--- config.mk ---
export PLATFORM = ihp-sg13g2
export DESIGN_NAME = dmem_loader
export DESIGN_NICKNAME = d
export VERILOG_FILES = /design/src/rtl/dmem_loader_pkg.sv /design/src/rtl/dmem_loader.sv
export SDC_FILE = /design/constraint.sdc
export NUM_CORES = 1
export LEC_CHECK = 0
export BUFFER_PORTS_ARGS = -buffer_cell sg13g2_buf_2
export CORE_MARGIN = 18
export CORE_UTILIZATION = 30
export DETAILED_ROUTE_END_ITERATION = 10
export GPL_ROUTABILITY_DRIVEN = 0
export PLACE_DENSITY = 0.66
export REMOVE_ABC_BUFFERS = 1
export SLEW_MARGIN = 20
export SYNTH_ARGS = -nofsm -noshare
export SYNTH_HDL_FRONTEND = slang
export SYNTH_SLANG_ARGS = --single-unit
--- constraint.sdc ---
create_clock -name clk -period 1.2 [get_ports clk]
set_input_delay 0.12 -clock clk [delete_from_list [all_inputs] [get_ports clk]]
set_output_delay 0.12 -clock clk [all_outputs]
set_load 0.01 [all_outputs]
--- src/rtl/dmem_loader_pkg.sv ---
// Shared definitions for the data-memory initialisation front-end:
// FSM state encoding, default memory depth and clear-counter sizing.
package dmem_loader_pkg;

  typedef enum logic [1:0] {
    ST_IDLE  = 2'd0,
    ST_CLEAR = 2'd1,
    ST_LOAD  = 2'd2,
    ST_RUN   = 2'd3
  } state_t;

  localparam int DMEM_DEPTH = 2048;
  localparam int DMEM_CNT_W = $clog2(DMEM_DEPTH);

  // A one-word memory still needs a one-bit counter.
  function automatic int cnt_width(input int depth);
    return (depth > 1) ? $clog2(depth) : 1;
  endfunction

endpackage

--- src/rtl/dmem_loader.sv ---
// Owns the data-memory port until the image is valid: zero every word,
// stream (addr, data) beats in, then hand the port to the MEM stage.
module dmem_loader
  import dmem_loader_pkg::*;
#(
  parameter int DEPTH  = DMEM_DEPTH,
  parameter int ADDR_W = 32,
  parameter int DATA_W = 32
) (
  input  logic              clk,
  input  logic              rst,
  input  logic              start,
  input  logic              ld_valid,
  output logic              ld_ready,
  input  logic [ADDR_W-1:0] ld_addr,
  input  logic [DATA_W-1:0] ld_data,
  input  logic              ld_last,
  input  logic              cpu_MemRead,
  input  logic              cpu_MemWrite,
  input  logic [ADDR_W-1:0] cpu_Address,
  input  logic [DATA_W-1:0] cpu_WriteVal,
  output logic              mem_MemRead,
  output logic              mem_MemWrite,
  output logic [ADDR_W-1:0] mem_Address,
  output logic [DATA_W-1:0] mem_WriteVal,
  output logic              cpu_hold,
  output logic              done,
  output logic              err
);

  localparam int               CNT_W    = cnt_width(DEPTH);
  localparam logic [CNT_W-1:0]  CNT_LAST = CNT_W'(DEPTH - 1);
  localparam logic [ADDR_W-1:0] DEPTH_A  = ADDR_W'(DEPTH);

  state_t           state;
  state_t           state_nxt;
  logic [CNT_W-1:0] clr_cnt;
  logic             in_range;
  logic             beat;

  assign in_range = (ld_addr < DEPTH_A);
  // Ready is high for the whole of LOAD, so any valid beat there is accepted.
  assign beat     = (state == ST_LOAD) && ld_valid;

  always_ff @(posedge clk or posedge rst) begin
    if (rst) begin
      state   <= ST_IDLE;
      clr_cnt <= '0;
      err     <= 1'b0;
    end else begin
      state <= state_nxt;
      if ((state == ST_CLEAR) && (clr_cnt != CNT_LAST)) begin
        clr_cnt <= clr_cnt + 1'b1;
      end else begin
        clr_cnt <= '0;
      end
      if ((state == ST_RUN) && start) begin
        err <= 1'b0;
      end else if (beat && !in_range) begin
        err <= 1'b1;
      end
    end
  end

  always_comb begin
    state_nxt    = state;
    mem_MemRead  = 1'b0;
    mem_MemWrite = 1'b0;
    mem_Address  = '0;
    mem_WriteVal = '0;
    cpu_hold     = 1'b1;
    done         = 1'b0;
    ld_ready     = 1'b0;
    case (state)
      ST_IDLE: begin
        state_nxt = ST_CLEAR;
      end
      ST_CLEAR: begin
        mem_MemWrite = 1'b1;
        mem_Address  = ADDR_W'(clr_cnt);
        if (clr_cnt == CNT_LAST) begin
          state_nxt = ST_LOAD;
        end
      end
      ST_LOAD: begin
        ld_ready     = 1'b1;
        mem_Address  = ld_addr;
        mem_WriteVal = ld_data;
        // Out-of-range beats are consumed but never reach the array.
        mem_MemWrite = ld_valid && in_range;
        if (ld_valid && ld_last) begin
          state_nxt = ST_RUN;
        end
      end
      ST_RUN: begin
        mem_MemRead  = cpu_MemRead;
        mem_MemWrite = cpu_MemWrite;
        mem_Address  = cpu_Address;
        mem_WriteVal = cpu_WriteVal;
        cpu_hold     = 1'b0;
        done         = 1'b1;
        if (start) begin
          state_nxt = ST_CLEAR;
        end
      end
      default: begin
        state_nxt = ST_IDLE;
      end
    endcase
  end

endmodule

==> summary.txt, run 1 <==
Detailed routing
  – Wire length per cell: between 20 and 30 um
  – Pre-antenna DRT Iters: 4
  – DRC errors left: 0
  – Final wirelength: ~14000 um
  – ANT nets after route: 0
  – Routed vias: around 2900
  – Vias per Instance: ~5.4
  – DRT iter0 DRCs: approximately 180

STA
  – Final hold slack: ~0.13 ns
  – Tcrit/Tclk final: about nine tenths
  – Setup violations, final: 0
  – Max Slew Vio Count: 0
  – Period minus WS final: approximately 1.1 ns
  – Slew headroom: 91.3%
  – Final Hold Vio Count: 0
  – Peak Freq: roughly 900 MHz
  – RSZ-0062 raised after global routing: false
  – Worst Max-Slew Pin Slew: 0.218 ns
  – Final worst clock skew: 0.00310 ns
  – Max-fanout violation count: 0

Run
  – Maximum Capacitance Violations: 0

Synth
  – Post-synthesis register bit count: 14
  – Avg Inst Size Synth: about 11 um2
  – Synth cell types: 30
  – Mapped Area: between 0.003 and 0.004 mm2
  – Synthesized instance count: ~300
  – Yosys warning count: 1
  – Sequential area share after synthesis: roughly 20%

Clock tree
  – Total CTS buffers: 3
  – CTS Buffer Depth: 2
  – Worst skew pair latency: about 0.17 ns
  – Clk sinks: 14
  – Root Driver: buf_4
  – Hold Buf Count CTS: 0
  – Htree depth: 1
  – CTS clk-pin slew, worst paths: ~0.050 ns
  – CTS tree: built

Power and ir drop
  – Sequential power share: 52.7%
  – Power, Total: between 0.0015 and 0.002 W
  – Gate power share: between 30% and 40%
  – Switch share: 25.6%
  – Clock power share: between 10% and 20%
  – Sw power: ~0.00041 W
  – Pwr Density: about 300 mW/mm2
  – Lkg Pwr: 356 nW
  – Max rail drop VDD: around 8500 uV
  – Internal Power: about 0.0012 W

Worst setup path
  – Most common cell type on the critical path: buf_8
  – Slowest CP cell: dfrbpq_2
  – Crit Path Class: reg -> out
  – Crit-path max cell delay: 0.23 ns
  – Startpoint types: flop
  – CP max FO: 8
  – CP arrival: around 0.98 ns
  – Critical path cell sequence: buf_8 -> buf_1 -> buf_8 -> nand2b_1 -> a21oi_1 -> buf_2
  – Worst reg2reg setup slack: around 0.19 ns
  – Worst EP required: between 1 and 1.5 ns
  – Setup crit end kind: output port

GRT
  – GRT Resource Usage Total: ~8.8%
  – Vias in the first global route: between 2000 and 3000
  – Pin count of the biggest net entering global routing: 9
  – Initial antenna violation count: 0
  – First-pass GRT wire length: 20100 um
  – Grt total ovfl: 0

Floorplanning
  – # Taps: 0
  – Die Area: ~0.02 mm2
  – # IOs: between 200 and 250
  – Core ar.: between 0.01 and 0.015 mm2
  – Die height: 142 um
  – Die width: approximately 140 um
  – Row cnt: 27
  – Starting Density: between 30 and 40%

Min path
  – Worst Hold Class: in -> reg

Place
  – Post-DP Area: 0.00536 mm2
  – Placed wire-length estimate: approximately 13000 um
  – Port buffer count: just over 200

Finish
  – Area Overhead vs Synth: 62.6%
  – Design area: approximately 0.0055 mm2
  – Share of layout cells above drive strength 1: 43.0%
  – Net count, final: around 670
  – Antenna diode count: 0

Outcome
  – Run status: completed
sequential cells by signal, indices dropped and copies added, names as in the netlist:
signal	count
clr_cnt	11
state	2
err	1
worst max-delay path, delay by kind of cell (launching register included):
| family | cells | cell delay [ns] |
|---|---|---|
| buffers and inverters | 4 | 0.41 |
| AOI/OAI and AO/OA | 1 | 0.08 |
| and+or+nand+nor | 1 | 0.08 |
| DFF | 1 | 0.23 |
worst paths after layout:
kind                                              to            startpoint  cells after the start
worst max-delay path                mem_WriteVal[18]  state[0]$_DFFE_PP0P_                      6
worst min-delay path            state[0]$_DFFE_PP0P_               ld_last                      3
worst max register to register  clr_cnt[0]$_DFF_PP0_  state[0]$_DFFE_PP0P_                      5
worst min register to register       err$_DFFE_PP0P_       err$_DFFE_PP0P_                      2
max in group asynchronous       clr_cnt[7]$_DFF_PP0_                   rst                      3
min in group asynchronous       clr_cnt[0]$_DFF_PP0_                   rst                      2
layout by cell type, fill, tap and decap left out:
master      n
buf_2     215
nand2_1    58
a21oi_1    58
nand2b_1   55
buf_1      31
inv_1      16
mux2_1     13
dfrbpq_1   12
a22oi_1    11
nor3_1      8
and2_1      6
nor4_1      5
nand3_1     4
o21ai_1     4
nand3b_1    4
buf_4       4
nor2_1      3
and4_1      2
nand4_1     2
nor4_2      2
xnor2_1     2
xor2_1      2
buf_8       2
dfrbpq_2    2
or4_1       1
a221oi_1    1
nor2b_2     1
inv_2       1
mux2_2      1
nor2b_1     1
or3_1       1
a21o_1      1
or2_1       1
through the flow:
| stage | TNS [ns] | worst slack, ns | utilization, % | instances |
|---|---|---|---|---|
| after CTS | 0 | 0.00691 | 50.4 | 529 |
| final | 0 | 0.102 | 50.8 | 530 |
| after global routing | 0 | 0.00973 | 50.8 | 530 |
| after detailed placement | 0 | 0.190 | 50.0 | 526 |
| after floorplan | -39.04 | -0.809 | - | 278 |
| after global placement | 0 | 0.211 | 50.0 | 526 |
power groups by stage:
stage          clock [W]  combinational, W  sequential [W]
4_1_cts         0.000191          0.000576        0.000850
3_3_place_gp           0          0.000566        0.000855
5_1_grt         0.000209          0.000639        0.000862
2_1_floorplan          0          0.000281        0.000846
6_report        0.000185          0.000577        0.000850
3_5_place_dp           0          0.000572        0.000858
logic make-up (layout without fill, tap and decap cells):
family                 after synthesis  after routing  synth area share (%)
multiplexers                        14             14                  7.63
AND/OR/NAND/NOR                    154            154                  40.5
XOR/XNOR                             4              4                  1.73
AO/OA/AOI/OAI                       75             75                  21.1
flip-flops                          14             14                  20.5
buffers and inverters               41            269                  8.50
routing by layer:
layer | global-route usage (%) | routed length [um]
Metal5 | 0 | 0
Metal4 | 0 | 256
Metal3 | 12.5 | 5630
Metal2 | 24.2 | 8080
layout make-up:
cell class | count | area (um2)
repair buffers | 249 | 2240
clock buffers | 3 | 43.5
fillers | 700 | 5280
inverters | 17 | 94.3
flip-flops and latches | 14 | 689
multi-input cells | 247 | 2390
synth_stat cells:
master	number	share of area (%)
a21oi_1	58	16
nand2_1	58	13
nand2b_1	55	15
buf_1	18	3.9
inv_1	16	2.6
dfrbpq_1	14	20
mux2_1	13	7.0
a22oi_1	11	3.6
nor3_1	8	2.2
and2_1	6	1.6
buf_2	5	1.4
nor4_1	5	1.6
nand3_1	4	1.1
nand3b_1	4	1.5
o21ai_1	4	1.1
nor2_1	3	0.65
and4_1	2	0.87
nand4_1	2	0.65
nor2b_1	2	0.54
nor4_2	2	1.3
xnor2_1	2	0.87
xor2_1	2	0.87
a21o_1	1	0.38
a221oi_1	1	0.43
buf_4	1	0.43
inv_2	1	0.22
mux2_2	1	0.60
or2_1	1	0.27
or3_1	1	0.38
or4_1	1	0.43
repair_timing:
item,4_1_cts,5_1_grt
endpoints found under the setup margin,5,37
gates cloned,0,0
resized for setup,1,11
setup buffers,0,1
(Power assumes the default switching activity.)
==> inputs of run 2 (changes only) <==
CORE_UTILIZATION = 40   (was 30)
PLACE_DENSITY = 0.84   (was 0.66)
==> run 2 against run 1 <==
Compared with the run above:
- sequential cell count did not move
- largest cell class unchanged
- fmax fell by 2.2%
- non-clock buffer count fell by 1
- global-route usage rose by 2.2 points
- via count rose by 2.2%
==> summary.txt, run 2 (same netlist as run 1, synthesis figures left out) <==
Power and ir drop
  – Lkg Pwr: 190 nW
  – Power, Total: between 0.0015 and 0.002 W
  – Max rail drop VDD: about 4800 uV
  – Pwr Density: a little under 300 mW/mm2

Min path
  – Worst Min Path Start: ld_last
  – Worst Hold Class: in -> reg
  – Worst Hold Path EP: state[0]$_DFFE_PP0P_
  – Hold depth: 3

Detailed routing
  – ANT nets after route: 0
  – Final wirelength: 14000 um
  – Wire length per cell: ~26 um
  – Routed vias: 2915
  – DRC errors left: 0
  – Pre-antenna DRT Iters: 4
  – DRT iter0 DRCs: 236
  – Vias per Instance: between 5 and 6

Clock tree
  – Htree depth: 1
  – CTS clk-pin slew, worst paths: about 0.050 ns
  – Root Driver: buf_4
  – CTS Buffer Depth: 2
  – CTS tree: built
  – Clk sinks: 14
  – Hold Buf Count CTS: 0
  – Worst skew pair latency: roughly 0.17 ns
  – Total CTS buffers: 3

Worst setup path
  – Setup crit end kind: output port
  – Startpoint types: flop
  – Most common cell type on the critical path: buf_8
  – Worst r2r src: clr_cnt[4]$_DFF_PP0_
  – CP arrival: 1.00 ns
  – Crit-path max cell delay: 0.23 ns
  – CP max FO: 8
  – Critical path cell sequence: buf_8 -> buf_8 -> buf_1 -> nand2b_1 -> a21oi_1 -> buf_2
  – R2R depth: 3
  – Slowest CP cell: dfrbpq_2
  – Worst flop-to-flop path endpoint: clr_cnt[3]$_DFF_PP0_
  – Crit Path Class: reg -> out
  – Worst EP required: approximately 1.1 ns
  – Worst reg2reg setup slack: 0.13 ns

GRT
  – Gr busiest metal: Metal2
  – Metal2 Use GR: between 30% and 40%
  – GRT Resource Usage Total: between 10 and 15%
  – First-pass GRT wire length: 19800 um
  – Global routing usage on Metal3: between 15 and 20%
  – Routing usage on Metal4: 0.294%
  – Initial antenna violation count: 0
  – Vias in the first global route: 2712
  – Grt total ovfl: 0
  – Pin count of the biggest net entering global routing: 9

STA
  – Final Hold Vio Count: 0
  – Setup violations, final: 0
  – RSZ-0062 raised after global routing: false
  – Max Slew Vio Count: 0
  – Worst Max-Slew Pin Slew: between 0.3 and 0.4 ns
  – Post-route setup slack: a little under 0.08 ns
  – Tcrit/Tclk final: between 90% and 100%
  – Final worst clock skew: ~0.0020 ns
  – Period minus WS final: 1.12 ns
  – Peak Freq: ~890 MHz
  – Final hold slack: 0.126 ns
  – Max-fanout violation count: 0
  – Slew headroom: between 80% and 90%

Floorplanning
  – Die Area: ~0.016 mm2
  – Starting Density: 42.3%
  – Die width: around 130 um
  – Core ar.: a little under 0.008 mm2
  – Die height: around 130 um
  – # IOs: 205
  – # Taps: 0
  – Row cnt: 23

Run
  – Maximum Capacitance Violations: 0

Finish
  – Max reg flops: 11
  – Largest registers: clr_cnt (11), state (2), err (1)
  – # fillers: about 440
  – Most frequent cells in the layout: buf_2 (214), nand2_1 (58), a21oi_1 (58)
  – Area Overhead vs Synth: 62.4%
  – Commonest non-fill, non-tap cell in the layout: buf_2
  – Antenna diode count: 0
  – Reg with most FFs: clr_cnt
  – Net count, final: between 600 and 700
  – Share of layout cells above drive strength 1: 42.7%

Place
  – Placed wire-length estimate: 12400 um
  – Port buffer count: slightly above 200
  – Worst slack, placed: approximately 0.15 ns

Outcome
  – Run status: completed
[run 2: how the worst max path moves through the flow]
stage,start,to,slack [ns]
6_report,state[0]$_DFFE_PP0P_,mem_WriteVal[1],0.08
3_3_place_gp,clr_cnt[4]$_DFF_PP0_,clr_cnt[9]$_DFF_PP0_,0.19
4_1_cts,state[1]$_DFFE_PP0P_,mem_Address[0],0.04
5_1_grt,state[0]$_DFFE_PP0P_,mem_WriteVal[28],0.008
2_1_floorplan,state[0]$_DFFE_PP0P_,mem_Address[0],-0.81
3_5_place_dp,clr_cnt[4]$_DFF_PP0_,clr_cnt[10]$_DFF_PP0_,0.15
[run 2: cell type report]
type | instances | area [um2] | share of cell area, %
repair buffers | 248 | 2240 | 41.1
flip-flops and latches | 14 | 689 | 12.7
multi-input cells | 247 | 2380 | 43.7
clock buffers | 3 | 43.5 | 0.799
inverters | 17 | 94.3 | 1.73
[run 2: through the flow]
step                cell area [um2]  utilization, %  std cells  TNS (ns)
detailed placement             5370            67.8        523         0
global placement               5370            67.8        523         0
finish                         5450            68.7        529         0
global route                   5450            68.7        529         0
CTS                            5420            68.4        526         0
floorplan                      3160               -        278    -39.04
[run 2: metal layers]
metal | routed length, um | up-vias
Metal5 | 0 | -
Metal4 | 664 | 0
Metal3 | 5580 | 104
Metal2 | 7740 | 1328
Metal1 | - | 1483
[run 2: repair_timing]
action,4_1_cts,5_1_grt
setup buffers,0,3
gates resized for setup,2,3
setup endpoints to repair,11,33
endpoints found under the hold margin,0,0
pin swaps,0,0
cloned,0,0
[run 2: worst max-delay path, delay by kind of cell, from the launching register on]
family,cells,cell delay (ns)
simple gates,1,0.11
flops,1,0.23
compound gates,1,0.08
buf+inv,4,0.40
[run 2: power by group]
group / switching, W / total (W) / internal [W]
clock network: 0.0000904 / 0.000183 / 0.0000922
logic: 0.000219 / 0.000547 / 0.000328
registers: 0.000104 / 0.000876 / 0.000772
==> inputs of run 3 (changes only) <==
BUFFER_PORTS_ARGS = unset   (was -buffer_cell sg13g2_buf_2)
CORE_UTILIZATION = 55   (was 40)
DONT_BUFFER_PORTS = 1   (was unset)
PLACE_DENSITY = 0.72   (was 0.84)
==> run 3 against run 2 <==
Compared with the run above:
- cell area shrank 35%
- fmax shrank 1.3%
- die area shrank 20%
- critical endpoint is now mem_WriteVal[7]
- global-route usage shrank 1.1 points
- register-to-register slack is essentially flat
- critical path type unchanged
- clock skew is essentially flat
- count of clock-buffer cells in the layout is the same
- utilization shrank 8.4 points
- total power shrank 14%
- first-iteration DRC count shrank 31%
- highest routed layer unchanged
- largest cell class unchanged
==> summary.txt, run 3 (same netlist as run 1, synthesis figures left out) <==
Outcome
  – Run status: completed

Detailed routing
  – Pre-antenna DRT Iters: 4
  – DRT iter0 DRCs: 164
  – Vias per Instance: between 6 and 7
  – Wire length per cell: about 32 um
  – Final wirelength: approximately 10000 um
  – DRC errors left: 0
  – Routed vias: ~2100
  – ANT nets after route: 0

STA
  – Worst Max-Slew Pin Slew: 0.258 ns
  – Peak Freq: 879 MHz
  – Period minus WS final: about 1.1 ns
  – Max-fanout violation count: 0
  – Setup violations, final: 0
  – Tcrit/Tclk final: approximately 95%
  – Final worst clock skew: 0.00167 ns
  – Slew headroom: 89.7%
  – Max Slew Vio Count: 0
  – RSZ-0062 raised after global routing: true
  – Final Hold Vio Count: 0
  – Post-route setup slack: ~0.062 ns

Finish
  – Reg with most FFs: clr_cnt
  – Largest registers: clr_cnt (11), state (2), err (1)
  – Share of layout cells above drive strength 1: around 5.2%
  – Net count, final: between 400 and 500
  – Antenna diode count: 0
  – Commonest non-fill, non-tap cell in the layout: nand2_1
  – Max reg flops: 11
  – Area Overhead vs Synth: 5.79%
  – Utilization after layout: 60.3%
  – Most frequent cells in the layout: nand2_1 (58), a21oi_1 (57), nand2b_1 (55)

GRT
  – Initial antenna violation count: 0
  – Pin count of the biggest net entering global routing: 9
  – Routing usage on Metal4: less than 1%
  – Gr busiest metal: Metal2
  – Metal2 Use GR: a little over a quarter
  – Vias in the first global route: slightly below 2000
  – Grt total ovfl: 0
  – GRT Resource Usage Total: approximately 9.9%
  – Global routing usage on Metal3: approximately 15%
  – First-pass GRT wire length: approximately 14000 um

Floorplanning
  – # IOs: slightly above 200
  – Die width: 114 um
  – Row cnt: 20
  – Die height: ~110 um
  – Starting Density: between 50% and 60%
  – # Taps: 0
  – Die Area: ~0.013 mm2
  – Core ar.: 0.00588 mm2

Min path
  – Worst Min Path Start: ld_valid
  – Hold depth: 2
  – Worst Hold Class: in -> reg
  – Worst Hold Path EP: state[0]$_DFFE_PP0P_

Place
  – Placed wire-length estimate: around 9200 um
  – Port buffer count: 0
  – Worst slack, placed: 0.150 ns

Power and ir drop
  – Lkg Pwr: about 160 nW
  – Max rail drop VDD: ~7000 uV
  – Sequential power share: between 60% and 70%
  – Switch share: around 25%
  – Sw power: about 0.00035 W
  – Clock power share: between 10% and 20%
  – Gate power share: 24.0%
  – Internal Power: between 0.001 and 0.0015 W
  – Pwr Density: 391 mW/mm2

Clock tree
  – Htree depth: 1
  – CTS Buffer Depth: 2
  – Root Driver: buf_4
  – Clk sinks: 14
  – Worst skew pair latency: 0.18 ns
  – CTS clk-pin slew, worst paths: around 0.050 ns
  – CTS tree: built
  – Total CTS buffers: 3

Worst setup path
  – CP max FO: 8
  – Startpoint types: flop
  – R2R depth: 4
  – Worst EP required: 1.08 ns
  – Worst flop-to-flop path endpoint: clr_cnt[2]$_DFF_PP0_
  – Worst reg2reg setup slack: approximately 0.13 ns
  – Worst r2r src: clr_cnt[0]$_DFF_PP0_
  – CP arrival: between 1 and 1.5 ns
  – Crit Path Class: reg -> out
  – Setup crit end kind: output port

Run
  – Maximum Capacitance Violations: 0
==> run 3: metal layers <==
metal	wire length, um	part of all wire, %
Metal5	0	0
Metal3	4720	45
Metal2	5400	52
Metal4	330	3.2
==> run 3: cell type report <==
type / instances / area (um2)
Timing Repair Buffer: 44 / 334
Sequential cell: 14 / 688
Fill cell: 346 / 2330
Inverter: 17 / 94.3
Clock buffer: 3 / 43.5
Multi-Input combinational cell: 247 / 2390
==> run 3: per-stage QoR <==
stage / hold WS, ns / setup TNS (ns) / cells / total power (W) / instance area, um2
floorplan: 0.230 / -39.04 / 278 / 0.00113 / 3160
global placement: 0.247 / 0 / 322 / 0.00119 / 3490
detailed placement: 0.248 / 0 / 322 / 0.00120 / 3490
CTS: 0.0594 / 0 / 325 / 0.00139 / 3530
global route: 0.0568 / -0.0649 / 325 / 0.00145 / 3550
finish: 0.0615 / 0 / 325 / 0.00139 / 3550
==> run 3: critical path, stage by stage, from the launching register on <==
cell and delay [ns]:
dfrbpq_1 0.25, inv_2 0.10, buf_1 0.16, buf_1 0.16
a21oi_1 0.18
==> run 3: power by group through the flow <==
stage               Sequential [W]  Clock [W]  Combinational, W
floorplan                 0.000846          0          0.000281
global placement          0.000869          0          0.000320
CTS                       0.000866   0.000190          0.000330
detailed placement        0.000874          0          0.000329
global route              0.000878   0.000203          0.000373
finish                    0.000870   0.000185          0.000333
==> run 3: worst max-delay path by stage <==
| stage | startpoint | to | slack [ns] |
|---|---|---|---|
| 2_1_floorplan | state[0]$_DFFE_PP0P_ | mem_Address[0] | -0.81 |
| 3_3_place_gp | clr_cnt[0]$_DFF_PP0_ | clr_cnt[3]$_DFF_PP0_ | 0.20 |
| 3_5_place_dp | clr_cnt[0]$_DFF_PP0_ | clr_cnt[1]$_DFF_PP0_ | 0.15 |
| 4_1_cts | state[0]$_DFFE_PP0P_ | mem_Address[17] | 0.006 |
| 5_1_grt | state[1]$_DFFE_PP0P_ | mem_MemWrite | -0.02 |
| 6_report | state[1]$_DFFE_PP0P_ | mem_WriteVal[7] | 0.06 |
==> run 3: what timing repair did <==
action | CTS | global route
setup buffers | 0 | 0
hold buffers | 0 | 0
resized for setup | 0 | 8
endpoints found under the setup margin | 0 | 39
